File: config.mk
export PLATFORM = ihp-sg13g2
export DESIGN_NAME = ex_muldiv
export DESIGN_NICKNAME = d
export VERILOG_FILES = /design/src/rtl/mdu_pkg.sv /design/src/rtl/ex_muldiv.sv
export SDC_FILE = /design/constraint.sdc
export NUM_CORES = 1
export LEC_CHECK = 0
export BUFFER_PORTS_ARGS = -buffer_cell sg13g2_buf_4
export CORE_ASPECT_RATIO = 0.75
export CORE_MARGIN = 35
export CORE_UTILIZATION = 56
export CTS_BUF_LIST = sg13g2_buf_2 sg13g2_buf_4 sg13g2_buf_8
export DETAILED_ROUTE_END_ITERATION = 8
export PLACE_DENSITY = 0.87
export SLEW_MARGIN = 20
export SYNTH_ARGS = -nofsm -noshare
export SYNTH_HDL_FRONTEND = slang
export SYNTH_SLANG_ARGS = --single-unit
export TNS_END_PERCENT = 10
File: constraint.sdc
create_clock -name clk -period 2.6 [get_ports clk]
set_input_delay 0.13 -clock clk [delete_from_list [all_inputs] [get_ports clk]]
set_output_delay 0.13 -clock clk [all_outputs]
set_load 0.02 [all_outputs]
File: src/rtl/mdu_pkg.sv
// Shared constants for the EX-stage multiply/divide unit: funct codes, FSM states, iteration count.
// ST_DIV exists only when MDU_DIV_EN is defined.
package mdu_pkg;

    localparam logic [5:0] FUNCT_MFHI  = 6'h10;
    localparam logic [5:0] FUNCT_MTHI  = 6'h11;
    localparam logic [5:0] FUNCT_MFLO  = 6'h12;
    localparam logic [5:0] FUNCT_MTLO  = 6'h13;
    localparam logic [5:0] FUNCT_MULT  = 6'h18;
    localparam logic [5:0] FUNCT_MULTU = 6'h19;
    localparam logic [5:0] FUNCT_DIV   = 6'h1A;
    localparam logic [5:0] FUNCT_DIVU  = 6'h1B;

    localparam int unsigned MDU_ITERS = 32;
    localparam int unsigned CNT_W     = $clog2(MDU_ITERS);

    typedef enum logic [1:0] {
        ST_IDLE = 2'd0,
        ST_MUL  = 2'd1,
`ifdef MDU_DIV_EN
        ST_DIV  = 2'd2,
`endif
        ST_DONE = 2'd3
    } mdu_state_e;

endpackage

File: src/rtl/ex_muldiv.sv
// Iterative HI/LO multiply/divide unit (radix-2, one 64-bit shift register shared by both ops).
// Divide support is compiled in only when MDU_DIV_EN is defined.
module ex_muldiv
    import mdu_pkg::*;
#(
    parameter int unsigned WIDTH = 32
) (
    input  logic             clk,
    input  logic             rst_n,
    input  logic             start,
    input  logic [5:0]       funct_in,
    input  logic [WIDTH-1:0] readData1_in,
    input  logic [WIDTH-1:0] readData2_in,
    input  logic             flush,
    output logic             busy,
    output logic             done,
    output logic [WIDTH-1:0] result_out,
    output logic [WIDTH-1:0] hi_out,
    output logic [WIDTH-1:0] lo_out
);

    localparam logic [CNT_W-1:0] LAST_ITER = CNT_W'(MDU_ITERS - 1);

    mdu_state_e         state_q, state_d;
    logic [WIDTH-1:0]   hi_q, hi_d, lo_q, lo_d;
    logic [2*WIDTH-1:0] sreg_q, sreg_d;
    logic [WIDTH-1:0]   opnd_q, opnd_d;
    logic [CNT_W-1:0]   cnt_q, cnt_d;
    logic               neg_q, neg_d;
`ifdef MDU_DIV_EN
    logic               negr_q, negr_d;
    logic               dz_q, dz_d;
    logic [WIDTH:0]     div_trial;
    logic [2*WIDTH-1:0] div_step;
`endif

    logic               op_signed, a_neg, b_neg;
    logic [WIDTH-1:0]   mag_a, mag_b;
    logic [WIDTH:0]     mul_sum;
    logic [2*WIDTH-1:0] mul_step;

    assign op_signed = ~funct_in[0];
    assign a_neg     = op_signed & readData1_in[WIDTH-1];
    assign b_neg     = op_signed & readData2_in[WIDTH-1];
    assign mag_a     = a_neg ? -readData1_in : readData1_in;
    assign mag_b     = b_neg ? -readData2_in : readData2_in;

    // Multiply: low half holds the multiplier, high half accumulates; shift right with carry.
    assign mul_sum  = {1'b0, sreg_q[2*WIDTH-1:WIDTH]} + (sreg_q[0] ? {1'b0, opnd_q} : '0);
    assign mul_step = {mul_sum, sreg_q[WIDTH-1:1]};

`ifdef MDU_DIV_EN
    // Restoring divide: remainder in the high half, dividend shifts out / quotient shifts in low.
    assign div_trial = sreg_q[2*WIDTH-1:WIDTH-1] - {1'b0, opnd_q};
    assign div_step  = div_trial[WIDTH] ? {sreg_q[2*WIDTH-2:0], 1'b0}
                                        : {div_trial[WIDTH-1:0], sreg_q[WIDTH-2:0], 1'b1};
`endif

    always_comb begin
        state_d = state_q;
        hi_d    = hi_q;
        lo_d    = lo_q;
        sreg_d  = sreg_q;
        opnd_d  = opnd_q;
        cnt_d   = cnt_q;
        neg_d   = neg_q;
`ifdef MDU_DIV_EN
        negr_d  = negr_q;
        dz_d    = dz_q;
`endif
        unique case (state_q)
            ST_IDLE: begin
                if (start && !flush) begin
                    unique case (funct_in)
                        FUNCT_MULT, FUNCT_MULTU: begin
                            state_d = ST_MUL;
                            sreg_d  = {{WIDTH{1'b0}}, mag_b};
                            opnd_d  = mag_a;
                            cnt_d   = '0;
                            neg_d   = a_neg ^ b_neg;
                        end
`ifdef MDU_DIV_EN
                        FUNCT_DIV, FUNCT_DIVU: begin
                            state_d = ST_DIV;
                            sreg_d  = {{WIDTH{1'b0}}, mag_a};
                            opnd_d  = mag_b;
                            cnt_d   = '0;
                            neg_d   = a_neg ^ b_neg;
                            negr_d  = a_neg;
                            dz_d    = (readData2_in == '0);
                        end
`endif
                        FUNCT_MTHI: hi_d = readData1_in;
                        FUNCT_MTLO: lo_d = readData1_in;
                        default: ;
                    endcase
                end
            end
            ST_MUL: begin
                sreg_d = mul_step;
                cnt_d  = cnt_q + CNT_W'(1);
                if (cnt_q == LAST_ITER) begin
                    state_d      = ST_DONE;
                    {hi_d, lo_d} = neg_q ? -mul_step : mul_step;
                end
            end
`ifdef MDU_DIV_EN
            ST_DIV: begin
                sreg_d = div_step;
                cnt_d  = cnt_q + CNT_W'(1);
                if (cnt_q == LAST_ITER) begin
                    state_d = ST_DONE;
                    // Divide-by-zero keeps the all-ones quotient regardless of operand signs.
                    lo_d = (neg_q && !dz_q) ? -div_step[WIDTH-1:0] : div_step[WIDTH-1:0];
                    hi_d = negr_q ? -div_step[2*WIDTH-1:WIDTH] : div_step[2*WIDTH-1:WIDTH];
                end
            end
`endif
            ST_DONE: state_d = ST_IDLE;
            default: state_d = ST_IDLE;
        endcase

        if (flush && state_q != ST_IDLE) begin
            state_d = ST_IDLE;
            hi_d    = hi_q;
            lo_d    = lo_q;
        end
    end

    always_ff @(posedge clk or negedge rst_n) begin
        if (!rst_n) begin
            state_q <= ST_IDLE;
            hi_q    <= '0;
            lo_q    <= '0;
            sreg_q  <= '0;
            opnd_q  <= '0;
            cnt_q   <= '0;
            neg_q   <= 1'b0;
`ifdef MDU_DIV_EN
            negr_q  <= 1'b0;
            dz_q    <= 1'b0;
`endif
        end else begin
            state_q <= state_d;
            hi_q    <= hi_d;
            lo_q    <= lo_d;
            sreg_q  <= sreg_d;
            opnd_q  <= opnd_d;
            cnt_q   <= cnt_d;
            neg_q   <= neg_d;
`ifdef MDU_DIV_EN
            negr_q  <= negr_d;
            dz_q    <= dz_d;
`endif
        end
    end

    assign busy = (state_q == ST_MUL)
`ifdef MDU_DIV_EN
                | (state_q == ST_DIV)
`endif
                ;
    assign done   = (state_q == ST_DONE);
    assign hi_out = hi_q;
    assign lo_out = lo_q;
    assign result_out = (funct_in == FUNCT_MFHI) ? hi_q :
                        (funct_in == FUNCT_MFLO) ? lo_q : '0;

endmodule

# [After elaboration in Yosys (flattened, before gate mapping)]
# Index checks and enable logic that the tools add are counted.
[word_totals] latch_bits=0 ramBits=0 rom_bits=0 regBits=168 memories=0 out_inout_bits=98 in_bits=74 wordCells=71
[classes] n_div=0 n_eq_ne=17 n_reduce_logical=12 n_addsub=5 mul=0 n_mux=25 shift=0 n_lt_le_gt_ge=0 n_bitwise=5
[ops] op="32-bit two-way mux" count=11
[ops] op="64-bit two-way mux" count=3
[ops] op="32-bit one-hot mux with 2 select lines" count=2
[ops] op="64-bit one-hot mux with 2 select lines" count=1
[ops] op="32-bit negation" count=2
[ops] op="64-bit negation" count=1
[ops] op="6-bit by 5-bit == test with 1-bit output (second input constant)" count=6
[ops] op="32-bit by 32-bit adder with 33-bit output" count=1
[ops] op="5-bit two-way mux" count=2
[ops] op="5-bit one-hot mux with 2 select lines" count=1
[ops] op="5-bit AND reduction" count=2
[ops] op="3-bit AND reduction" count=3
[ops] op="2-bit two-way mux" count=4
[ops] op="2-bit by 1-bit != test with 1-bit output (second input constant)" count=4
[ops] op="5-bit by 1-bit adder with 5-bit output (second input constant)" count=1
[ops] op="5-bit == test (second input constant)" count=1
[ops] op="2-bit one-hot mux with 2 select lines" count=1
[ops] op="2-bit nonzero test" count=2
[ops] op="3-bit by 1-bit != test with 1-bit output (second input constant)" count=1
[ops] op="3-bit by 2-bit != test with 1-bit output (second input constant)" count=1
[ops] op="3-bit != test (second input constant)" count=1
[ops] op="1-bit bitwise AND" count=2
[ops] op="2-bit by 1-bit == test with 1-bit output (second input constant)" count=1
[ops] op="2-bit == test (second input constant)" count=1
[ops] op="7 further kinds" count=9

# [Logic depth before layout (Yosys ltp)]
# Gate-level depths: netlist of run 1.
[depth] ltp_word=6 depth_mapped=22

# [Worst setup path after synthesis of run 1]
# OpenSTA, ideal clock, no wires.
[synth_timing] kind="register to register" from="register sreg_q[4]" to="register hi_q[31], in the netlist hi_out[31]" path_buffers=6 t_required_ns=2.476 path_stages_with_launch=22 period_less_slack_ns=2.882 arrival_ns=2.759 path_slack_ns=-0.282 setup_time_ns=0.124 path_cell_list="dfrbpq_1 buf_16 nor4_2 nand4_1 buf_4 nor3_2 and2_2 buf_8 nand4_1 nor2_2 and3_1 buf_8 nand3_1 nor3_2 and4_1 buf_8 nand4_1 buf_4 nor4_2 nand3_1 and4_1 or4_1"
[synth_between] elab_chain_cells=4
[synth_rtl] element="from (decl)" line="ex_muldiv.sv:26" text="logic [2*WIDTH-1:0] sreg_q, sreg_d;"
[synth_rtl] element="from (signal assigned)" line="ex_muldiv.sv:147" text="sreg_q <= sreg_d;"
[synth_rtl] element="64-bit negation" line="ex_muldiv.sv:104" text="{hi_d, lo_d} = neg_q ? -mul_step : mul_step;"
[synth_rtl] element="64-bit two-way mux" line="ex_muldiv.sv:104"
[synth_rtl] element="32-bit two-way mux" line="ex_muldiv.sv:102" text="if (cnt_q == LAST_ITER) begin"
[synth_rtl] element="32-bit one-hot mux with 2 select lines" line="ex_muldiv.sv:71" text="unique case (state_q)"
[synth_rtl] element="to (signal assigned)" line="ex_muldiv.sv:145" text="hi_q <= hi_d;"
[synth_rtl] element="to (decl)" line="ex_muldiv.sv:25" text="logic [WIDTH-1:0] hi_q, hi_d, lo_q, lo_d;"
# Every way passes these cells. The select of a mux whose other input is x is not followed.
# A chain may end at the register's enable or synchronous reset.

# [Worst setup path in the final report of run 1]
[layout_timing] from="register sreg_q[0]" to="register hi_q[31], in the netlist hi_out[31]"
[layout_between] elab_chain_cells=6
[layout_rtl] element="32-bit two-way mux (*)" line="ex_muldiv.sv:49" text="assign mul_sum = {1'b0, sreg_q[2*WIDTH-1:WIDTH]} + (sreg_q[0] ? {1'b0, opnd_q} : '0);"
[layout_rtl] element="32-bit by 32-bit adder with 33-bit output (*)" line="ex_muldiv.sv:49"
[layout_rtl] element="64-bit negation" line="ex_muldiv.sv:104"
[layout_rtl] element="64-bit two-way mux (*)" line="ex_muldiv.sv:104"
[layout_rtl] element="32-bit two-way mux (*)" line="ex_muldiv.sv:102"
[layout_rtl] element="32-bit one-hot mux with 2 select lines (*)" line="ex_muldiv.sv:71"
# Every way passes the cells marked *; elsewhere a longest branch is shown, timed or not. The select of a mux whose other input is x is not followed.

==> reports/qor.txt, run 1 <==
placed inst area: 29,000 um^2
status: finished, violations left
Vias/cell: 6.74
CTS Buf Count: 49
row cnt: 48
final worst slack: -0.431 ns
IO buf count: 171
max-slew violations: 0
violated checks: max-fanout violations, negative setup slack
clock share of power: 20.6%
Core Area: 45,100 um^2
Yosys warning count: 1
Crit path largest cell delay: 0.23 ns
first-pass GRT wire length: 108 mm
Sw Share: 32.1%
vias in the first global route: 15,032
Hold WS: 0.0429 ns
Syn Std Cell Area: 26,000 um^2
reg-to-reg setup timing slack: -0.43 ns
RSZ-0062 raised after global routing: yes
Die ar.: 81,800 um^2
final setup fails: 23
largest net degree at the start of global routing: 17
share of cells above drive strength 1: 13.1%
Layout Nets: 2,442
fin crit period: 3.03 ns
Flop pwr share: 43.8%
routed wl Metal3: 30.4 mm
overall routing resource usage: 11.0%
relative slew slack: 69.4%
fin cells: 2,374
DR vias: 15,991
cells along the critical path: nand2_2 -> xor2_1 -> nor4_2 -> a221oi_1 -> buf_2 -> a221oi_1 -> buf_1 -> and4_2 -> nor4_2 -> xnor2_1 -> nand2_1 -> nor2b_1 -> nand4_1 -> buf_2 -> nor4_2 -> nand3_1 -> a221oi_1 -> or4_1
CP required: 2.80 ns
footprint of the multi-input gates: 14,500 um^2
fmax: 0.330 GHz
clock root buffer master: buf_8
Logic pwr share: 35.6%
worst-case hold path end point: opnd_q[10]$_DFFE_PN0P_
Peak VDD IR: 9490 uV
DRT Metal2 WL: 34.7 mm
register area: 8240 um^2
MaxCap Viol Count: 0
gpl congestion: 0.579
wire per inst: 30.2 um
TritonCTS clock tree: built
worst hold start: readData1_in[10]
total placed cells including tap cells: 2,286
Sw Pwr: 3.47 mW
H-tree Lvls: 5
worst slew pin tran: 0.768 ns
clk buf depth: 3
total gr overflow: 0
Pleak: 1150 nW
worst skew pair latency: 0.31 ns
pins over their fanout limit: 1
Area growth, synth to finish: 17.4%
DRT Pass-1 Iters: 5
crit path kind: flop to flop
number of remaining DRC errors: 0
die height: 257 um
RR Startpoint: sreg_q[0]$_DFFE_PN0P_
Most used DFF post-synth: dfrbpq_1
internal power: 7.33 mW
Final Skew: 0.00740 ns
WP data arrival: 3.23 ns
initial core utilization: 57.6%
cells after synthesis: 1,934
initial antenna violation count: 0
Finished Cell Area: 30,500 um^2
worst-path fanout max: 5
hpwl dp: 56.4 mm
Worst R2R Path Depth: 18
Hold WC Path Type: input port to flop
Distinct cells, synth: 40
worst hold stages: 3
Metal4 wire length: 6.47 mm
# clock sinks: 168
PD cells: 354 nW/um^2
Reg clk slew, reported paths: 0.03 ns
Final Cycle Share: 117%
ant diodes: 0
Syn Nets: 2,008
Reg-to-Reg End: hi_out[31]$_DFFE_PN0P_
Seq/Total Area, Yosys: 31.7%
# fillers: 2,078
Fin Setup TNS: -5.71 ns
n_taps: 0
drt total wl: 71.7 mm
Die W: 319 um
Iter 0 DRT Violations: 1,514
critical path's slowest cell: xor2_1
Yosys reg bits: 168
Placement Setup Slack: -0.421 ns
post-synthesis area per instance: 13.4 um^2
final number of hold-violating endpoints: 0
CP Launch Type: flop
Routed Antenna Nets: 0
I/O pins: 172
Setup crit end kind: flop
[how the worst max path moves through the flow]
stage / from / end / slack (ns) / depth (start not counted)
2_1_floorplan: sreg_q[0]$_DFFE_PN0P_ / hi_out[31]$_DFFE_PN0P_ / -0.19 / 20
3_3_place_gp: sreg_q[36]$_DFFE_PN0P_ / hi_out[28]$_DFFE_PN0P_ / -0.23 / 17
3_5_place_dp: sreg_q[36]$_DFFE_PN0P_ / hi_out[31]$_DFFE_PN0P_ / -0.42 / 17
4_1_cts: sreg_q[36]$_DFFE_PN0P_ / hi_out[31]$_DFFE_PN0P_ / -0.29 / 18
5_1_grt: sreg_q[0]$_DFFE_PN0P_ / hi_out[31]$_DFFE_PN0P_ / -0.63 / 19
6_report: sreg_q[0]$_DFFE_PN0P_ / hi_out[31]$_DFFE_PN0P_ / -0.43 / 18
[cells in the mapped netlist, types with 53 or more instances]
| cell type | n | share of area (%) |
|---|---|---|
| dfrbpq_1 | 168 | 32 |
| inv_1 | 89 | 1.9 |
| a21oi_1 | 92 | 3.2 |
| nand2_1 | 229 | 6.4 |
| a22oi_1 | 90 | 3.8 |
| mux2_1 | 53 | 3.7 |
| nor2_1 | 128 | 3.6 |
| xnor2_1 | 89 | 5.0 |
| nand3_1 | 61 | 2.1 |
| o21ai_1 | 252 | 8.8 |
| xor2_1 | 87 | 4.9 |
| buf_1 | 187 | 5.2 |
[worst max-delay path: cells and delay by family (launching register included)]
family	cells	cell delay [ns]
xor+xnor	2	0.44
simple gates	10	1.32
compound gates	3	0.53
buf+inv	3	0.41
flops	1	0.22
[routing by layer]
layer   share of wire [%]  vias to the layer above  global-route usage [%]
Metal5               0.21                        -                       0
Metal2                 48                     7407                    27.8
Metal1                  -                     7506                       -
Metal3                 42                     1060                    16.9
Metal4                9.0                       18                   0.642
[power groups by stage]
stage / Clock [mW] / Sequential [mW] / Combinational, mW
after floorplan: 0 / 4.58 / 2.79
after global placement: 0 / 4.71 / 3.47
after detailed placement: 0 / 4.73 / 3.60
after CTS: 2.20 / 4.71 / 3.71
after global routing: 2.33 / 4.78 / 4.14
final: 2.23 / 4.73 / 3.84
[kinds of logic after synthesis]
kind of cell / synth area share [%]
buffers and inverters: 12.8
DFF: 31.7
AOI/OAI and AO/OA: 18.3
xor gates and xnor gates: 9.83
and+or+nand+nor: 23.6
muxes: 3.78
[layout by cell type, fill, tap and decap left out, drive strengths merged, types with 28 or more instances in the layout]
cell type	synthesis	routed
nand2	229	229
nand2b	28	28
a21oi	96	96
and2	48	48
xnor2	89	89
nand3	61	61
xor2	87	87
nor3	50	50
nor2	129	129
inv	91	99
nor2b	33	33
buf	264	695
a22oi	90	90
dfrbpq	168	168
o21ai	252	252
mux2	54	54
[repair_timing]
item                       CTS  global route
setup endpoints to repair   24            28
hold endpoints to repair     1             0
cloned                       0             0
gates resized for setup     16            11
hold buffers                 1             0
setup buffers               16            15
pin swaps                   25            27
[registers in the layout (all words and copies together), names as in the netlist]
signal   count
sreg_q      64
hi_out      32
lo_out      32
opnd_q      32
cnt_q        5
state_q      2
neg_q        1
[layout make-up]
cell class / instances / area share (%)
clock inverter: 8 / 0.143
inverter: 91 / 1.63
timing repair buffer: 647 / 20.0
clock buffer: 49 / 3.79
sequential: 168 / 27.0
multi-input combinational: 1411 / 47.5
[stage by stage]
step           power [mW]  util, %
2_1_floorplan        7.37        -
3_3_place_gp         8.18     64.2
3_5_place_dp         8.33     64.2
4_1_cts              10.6     67.3
5_1_grt              11.2     67.7
6_report             10.8     67.7
Power figures use the tool's default switching activity.
==> run 2: changes to the inputs <==
Settings changed: ABC_AREA set to 1, CORE_UTILIZATION 56 to 54, HOLD_SLACK_MARGIN set to 0.06, PLACE_DENSITY 0.87 to 0.9.
==> run 2 against run 1 <==
Effect of this change:
- the run still ends with max-fanout violations, negative setup slack unresolved
- critical path type unchanged
- clock power barely moved
- critical endpoint unchanged
- global-route usage up 0.77 points
- final cell count down 3.6%
- register-to-register slack worse by 0.07 ns
- critical path depth grew 10
- total power fell by 4.9%
- largest cell class unchanged
- sequential share of layout area up 2.4 points
- via count down 7.3%
==> reports/qor.txt, run 2 <==
first-pass GRT wire length: 99.0 mm (was 108 mm)
crit path kind: flop to flop (unchanged)
top-count cell post-synth: inv_1 (was o21ai_1)
clk buf depth: 3 (unchanged)
H-tree Lvls: 5 (unchanged)
crit-path most repeated cell: nor3_2
Area contributors post-synth: dfrbpq_1 39%, o21ai_1 8.9%, nor2_1 8.0% (was dfrbpq_1 32%, o21ai_1 8.8%, nand2_1 6.4%)
violated checks: max-fanout violations, negative setup slack (unchanged)
Distinct cells, synth: 29 (was 40)
drt total wl: 69.0 mm (was 71.7 mm)
Syn Std Cell Area: 21,000 um^2 (was 26,000 um^2)
final number of hold-violating endpoints: 0 (unchanged)
most frequent cells in the layout: 403 x buf_1, 266 x inv_1, 207 x o21ai_1 (was 426 x buf_1, 252 x o21ai_1, 228 x nand2_1)
share of the synthesized area in the top cell type: 39.1% (was 31.7%)
Synth area leader: dfrbpq_1 (unchanged)
routed wl Metal3: 28.9 mm (was 30.4 mm)
Hold WC Path Type: input port to flop (unchanged)
Iter 0 DRT Violations: 1,304 (was 1,514)
Largest Register: sreg_q (unchanged)
hpwl dp: 53.5 mm (was 56.4 mm)
max-slew violations: 0 (unchanged)
Yosys reg bits: 168 (unchanged)
critical path's slowest cell: dfrbpq_2 (was xor2_1)
row cnt: 44 (was 48)
cells after synthesis: 1,700 (was 1,934)
worst skew pair latency: 0.31 ns (about the same)
n_taps: 0 (unchanged)
relative slew slack: 81.6% (was 69.4%)
Layout Nets: 2,357 (was 2,442)
Most used DFF post-synth: dfrbpq_1 (unchanged)
fin crit period: 3.11 ns (was 3.03 ns)
Die ar.: 71,800 um^2 (was 81,800 um^2)
Metal4 wire length: 8.74 mm (was 6.47 mm)
Pleak: 845 nW (was 1150 nW)
DRT Pass-1 Iters: 5 (unchanged)
Hold WS: 0.0790 ns (was 0.0429 ns)
TritonCTS clock tree: built (unchanged)
clock root buffer master: buf_8 (unchanged)
RSZ-0062 raised after global routing: yes (unchanged)
I/O pins: 172 (unchanged)
gpl congestion: 0.583 (was 0.579)
Crit path largest cell delay: 0.19 ns (was 0.23 ns)
most common cell after layout, fill and taps aside: buf_1 (unchanged)
final worst slack: -0.506 ns (was -0.431 ns)
Routed Antenna Nets: 0 (unchanged)
IO buf count: 171 (unchanged)
overall routing resource usage: 11.8% (was 11.0%)
die height: 241 um (was 257 um)
DR vias: 14,824 (was 15,991)
share of cells above drive strength 1: 16.6% (was 13.1%)
worst hold stages: 4 (was 3)
largest net degree at the start of global routing: 17 (unchanged)
post-synthesis area per instance: 12.4 um^2 (was 13.4 um^2)
fmax: 0.322 GHz (was 0.330 GHz)
final core utilization: 74.1% (was 67.7%)
Reg clk slew, reported paths: 0.03 ns (about the same)
Reg-to-Reg End: hi_out[31]$_DFFE_PN0P_ (unchanged)
reg-to-reg setup timing slack: -0.51 ns (was -0.43 ns)
Final Cycle Share: 119% (was 117%)
Setup crit end kind: flop (unchanged)
worst slew pin tran: 0.462 ns (was 0.768 ns)
worst hold start: readData1_in[10] (unchanged)
Vias/cell: 6.48 (was 6.74)
WP data arrival: 3.29 ns (was 3.23 ns)
status: finished, violations left (unchanged)
number of remaining DRC errors: 0 (unchanged)
Core Area: 37,800 um^2 (was 45,100 um^2)
footprint of the multi-input gates: 11,200 um^2 (was 14,500 um^2)
vias in the first global route: 13,692 (was 15,032)
Worst R2R Path Depth: 28 (was 18)
DRT Metal2 WL: 30.9 mm (was 34.7 mm)
ant diodes: 0 (unchanged)
initial core utilization: 55.6% (was 57.6%)
Area growth, synth to finish: 33.4% (was 17.4%)
Syn Nets: 1,774 (was 2,008)
Final Skew: 0.00857 ns (was 0.00740 ns)
wire per inst: 30.1 um (was 30.2 um)
worst-path fanout max: 3 (was 5)
PD cells: 366 nW/um^2 (was 354 nW/um^2)
Peak VDD IR: 9990 uV (was 9490 uV)
worst-case hold path end point: opnd_q[10]$_DFFE_PN0P_ (unchanged)
total power: 10.3 mW (was 10.8 mW)
final setup fails: 37 (was 23)
Yosys warning count: 1 (unchanged)
CTS Buf Count: 49 (unchanged)
CP required: 2.78 ns (was 2.80 ns)
# fillers: 1,563 (was 2,078)
initial antenna violation count: 0 (unchanged)
pins over their fanout limit: 1 (unchanged)
Seq/Total Area, Yosys: 39.1% (was 31.7%)
most frequent cells after synthesis: 269 x inv_1, 231 x nor2_1, 207 x o21ai_1, 197 x nand2_1, 168 x dfrbpq_1 (was 252 x o21ai_1, 229 x nand2_1, 187 x buf_1, 168 x dfrbpq_1, 128 x nor2_1)
MaxCap Viol Count: 0 (unchanged)
# clock sinks: 168 (unchanged)
CP Launch Type: flop (unchanged)
total gr overflow: 0 (unchanged)
register area: 8240 um^2 (unchanged)
max reg flops: 64 (unchanged)
RR Startpoint: sreg_q[2]$_DFFE_PN0P_ (was sreg_q[0]$_DFFE_PN0P_)
Die W: 298 um (was 319 um)
[run 2: timing repair]
| action | 4_1_cts | 5_1_grt |
|---|---|---|
| gates resized for setup | 46 | 89 |
| hold buffers | 17 | 0 |
| setup buffers | 43 | 17 |
| pin swaps | 14 | 17 |
| endpoints found under the hold margin | 18 | 0 |
| setup endpoints to repair | 34 | 59 |
[run 2: worst max-delay path, delay by kind of cell (launching register included)]
| kind | cells | cell delay, ns |
|---|---|---|
| buffers and inverters | 5 | 0.37 |
| AOI/OAI and AO/OA | 1 | 0.07 |
| DFF | 1 | 0.19 |
| and+or+nand+nor | 22 | 2.34 |
[run 2: layout make-up]
class	instances	share of cell area, %
Clock buffer	49	4.12
Clock inverter	8	0.155
Inverter	273	5.45
Multi-Input combinational cell	1179	39.8
Sequential cell	168	29.4
Timing Repair Buffer	612	21.1
[run 2: how the worst max path moves through the flow]
stage	from	end	slack, ns	depth (start not counted)
after floorplan	sreg_q[2]$_DFFE_PN0P_	hi_out[31]$_DFFE_PN0P_	-0.37	27
after global placement	readData1_in[0]	opnd_q[31]$_DFFE_PN0P_	-0.33	31
after detailed placement	readData1_in[0]	opnd_q[27]$_DFFE_PN0P_	-0.47	32
after CTS	sreg_q[1]$_DFFE_PN0P_	hi_out[31]$_DFFE_PN0P_	-0.28	26
after global routing	sreg_q[0]$_DFFE_PN0P_	hi_out[31]$_DFFE_PN0P_	-0.69	31
final	sreg_q[2]$_DFFE_PN0P_	hi_out[31]$_DFFE_PN0P_	-0.51	28
[run 2: per-layer routing]
metal	global-route usage [%]	vias to the layer above	part of all wire [%]
Metal2	28.1	6720	45
Metal5	0.0616	-	0.59
Metal4	1.46	51	13
Metal1	-	6823	-
Metal3	18.6	1230	42
[run 2: where the power goes]
part / internal [mW] / total (mW) / switching [mW]
registers: 4.38 / 4.74 / 0.361
logic: 1.33 / 3.31 / 1.98
clock network: 1.39 / 2.22 / 0.833
total: 7.09 / 10.3 / 3.18
[run 2: kinds of logic (layout without fill, tap and decap cells)]
logic type	count (synthesis)	count (layout)	synth area share (%)
buffers and inverters	353	942	9.97
flip-flops	168	168	39.1
XOR/XNOR	75	75	5.18
AND/OR/NAND/NOR	675	675	26.2
AO/OA/AOI/OAI	429	429	19.5
[run 2: through the flow]
stage | setup WS [ns] | setup TNS [ns] | instance area [um^2] | instances
3_3_place_gp | -0.333 | -3.85 | 25600 | 2166
4_1_cts | -0.278 | -4.74 | 27600 | 2283
6_report | -0.506 | -9.07 | 28000 | 2289
2_1_floorplan | -0.366 | -3.00 | 21000 | 1700
5_1_grt | -0.691 | -17.57 | 28000 | 2289
3_5_place_dp | -0.474 | -9.43 | 25600 | 2166
==> run 3: changes to the inputs <==
Settings changed: CORE_UTILIZATION 54 to 50, PLACE_DENSITY 0.9 to 0.85, SLEW_MARGIN 20 to not set.
==> run 3 against run 2 <==
Effect of this change:
- the run still ends with max-fanout violations, negative setup slack unresolved
- worst hold slack improved by 0.011 ns
- core utilization is 6.5 points lower
- final cell count down 0.17%
- critical path depth is 9 higher
- clock power about the same
- die area up 5.9%
- setup slack lost 0.12 ns
- total power decreased by 1.2%
- routed wire length is 3.0% lower
- maximum frequency down 3.6%
- largest power group unchanged
==> reports/qor.txt, run 3 (synthesis gave the netlist of run 2 again) <==
status: finished, violations left (unchanged)
violated checks: max-fanout violations, negative setup slack (unchanged)
critical path startpoint: sreg_q[1]$_DFFE_PN0P_ (was sreg_q[2]$_DFFE_PN0P_)
Iter 0 DRT Violations: 1,399 (was 1,304)
CP required: 2.78 ns (about the same)
worst skew pair latency: 0.31 ns (about the same)
Final Cycle Share: 124% (was 119%)
hpwl dp: 52.7 mm (was 53.5 mm)
most frequent cells in the layout: 400 x buf_1, 275 x inv_1, 208 x nor2_1 (was 403 x buf_1, 266 x inv_1, 207 x o21ai_1)
clock root buffer master: buf_8 (unchanged)
CP Launch Type: flop (unchanged)
worst slew pin tran: 0.533 ns (was 0.462 ns)
Core Area: 41,100 um^2 (was 37,800 um^2)
Top Layer Used: Metal5 (unchanged)
fin crit period: 3.22 ns (was 3.11 ns)
final worst slack: -0.622 ns (was -0.506 ns)
gpl congestion: 0.561 (was 0.583)
initial antenna violation count: 0 (unchanged)
Hold WC Path Type: input port to flop (unchanged)
relative slew slack: 78.8% (was 81.6%)
Die W: 307 um (was 298 um)
initial core utilization: 51.1% (was 55.6%)
routed wl Metal3: 27.6 mm (was 28.9 mm)
Area growth, synth to finish: 32.4% (was 33.4%)
final core utilization: 67.7% (was 74.1%)
IO buf count: 171 (unchanged)
CTS Buf Count: 49 (unchanged)
overall routing resource usage: 11.0% (was 11.8%)
Setup crit end kind: flop (unchanged)
largest net degree at the start of global routing: 17 (unchanged)
die height: 248 um (was 241 um)
clk buf depth: 3 (unchanged)
Die ar.: 76,000 um^2 (was 71,800 um^2)
vias in the first global route: 13,466 (was 13,692)
ant diodes: 0 (unchanged)
crit path kind: flop to flop (unchanged)
final setup fails: 36 (was 37)
DRT Pass-1 Iters: 5 (unchanged)
Crit path largest cell delay: 0.19 ns (about the same)
share of cells above drive strength 1: 14.5% (was 16.6%)
Placement Setup Slack: -0.441 ns (was -0.474 ns)
pins over their fanout limit: 1 (unchanged)
total gr overflow: 0 (unchanged)
row cnt: 46 (was 44)
RR Startpoint: sreg_q[1]$_DFFE_PN0P_ (was sreg_q[2]$_DFFE_PN0P_)
Routed Antenna Nets: 0 (unchanged)
Largest Register: sreg_q (unchanged)
worst hold start: readData1_in[0] (was readData1_in[10])
Reg clk slew, reported paths: 0.03 ns (about the same)
RSZ-0062 raised after global routing: yes (unchanged)
fmax: 0.310 GHz (was 0.322 GHz)
Peak VDD IR: 15,200 uV (was 9990 uV)
crit-path most repeated cell: buf_1 (was nor3_2)
final number of hold-violating endpoints: 0 (unchanged)
worst-path fanout max: 4 (was 3)
# clock sinks: 168 (unchanged)
H-tree Lvls: 5 (unchanged)
TritonCTS clock tree: built (unchanged)
Pleak: 1040 nW (was 845 nW)
most common cell after layout, fill and taps aside: buf_1 (unchanged)
DR vias: 14,570 (was 14,824)
max reg flops: 64 (unchanged)
Final Skew: 0.00804 ns (was 0.00857 ns)
critical path's slowest cell: dfrbpq_2 (unchanged)
I/O pins: 172 (unchanged)
Vias/cell: 6.38 (was 6.48)
PD cells: 365 nW/um^2 (was 366 nW/um^2)
Metal4 wire length: 7.27 mm (was 8.74 mm)
DRT Metal2 WL: 31.9 mm (was 30.9 mm)
first-pass GRT wire length: 97.3 mm (was 99.0 mm)
number of remaining DRC errors: 0 (unchanged)
max-slew violations: 0 (unchanged)
WP data arrival: 3.40 ns (was 3.29 ns)
wire per inst: 29.3 um (was 30.1 um)
drt total wl: 66.9 mm (was 69.0 mm)
MaxCap Viol Count: 0 (unchanged)
Layout Nets: 2,353 (was 2,357)
n_taps: 0 (unchanged)
-- run 3: layout make-up --
type | instances | area [um^2]
inverter | 273 | 1500
clock buffer | 49 | 1160
clock inverter | 8 | 43.5
multi-input combinational | 1179 | 11000
fill | 1976 | 13300
timing repair buffer | 608 | 5890
sequential | 168 | 8240
-- run 3: critical path, delay by kind of cell, from the launching register on --
family	cells	cell delay (ns)
buf+inv	24	1.71
flops	1	0.19
simple gates	10	1.01
compound gates	3	0.19
-- run 3: repair_timing --
| item | in CTS | in global routing |
|---|---|---|
| hold buffers | 19 | 0 |
| endpoints found under the setup margin | 37 | 62 |
| hold endpoints to repair | 21 | 0 |
| gates resized for setup | 38 | 44 |
| pin swaps | 7 | 16 |
| setup buffers | 39 | 10 |
-- run 3: metal layers --
metal / up-vias / track usage (%)
Metal4: 36 / 1.06
Metal1: 6819 / -
Metal2: 6650 / 27.3
Metal3: 1065 / 16.7
Metal5: - / 0
-- run 3: final timing paths --
path	to	depth (start not counted)	slack, ns
min in group asynchronous	sreg_q[27]$_DFFE_PN0P_	2	0.44
hold / removal	opnd_q[0]$_DFFE_PN0P_	4	0.09
hold reg to reg	opnd_q[23]$_DFFE_PN0P_	2	0.31
setup / recovery	lo_out[18]$_DFFE_PN0P_	37	-0.62
setup reg to reg	lo_out[18]$_DFFE_PN0P_	37	-0.62
max in group asynchronous	sreg_q[57]$_DFFE_PN0P_	5	1.36
-- run 3: power breakdown --
| part | switching (mW) | internal (mW) |
|---|---|---|
| Clock | 0.831 | 1.39 |
| Sequential | 0.338 | 4.37 |
| Combinational | 1.91 | 1.31 |
| Total | 3.07 | 7.08 |
-- run 3: per-stage QoR --
step,hold WS [ns],std cells,instance area (um^2),setup TNS (ns),power [mW]
5_1_grt,0.0707,2285,27800,-21.68,10.6
6_report,0.0899,2285,27800,-10.87,10.2
4_1_cts,0.0603,2287,27700,-5.29,9.99
3_3_place_gp,0.279,2172,25700,-4.59,7.56
3_5_place_dp,0.288,2172,25700,-9.72,7.71
2_1_floorplan,0.189,1700,21000,-3.00,6.27
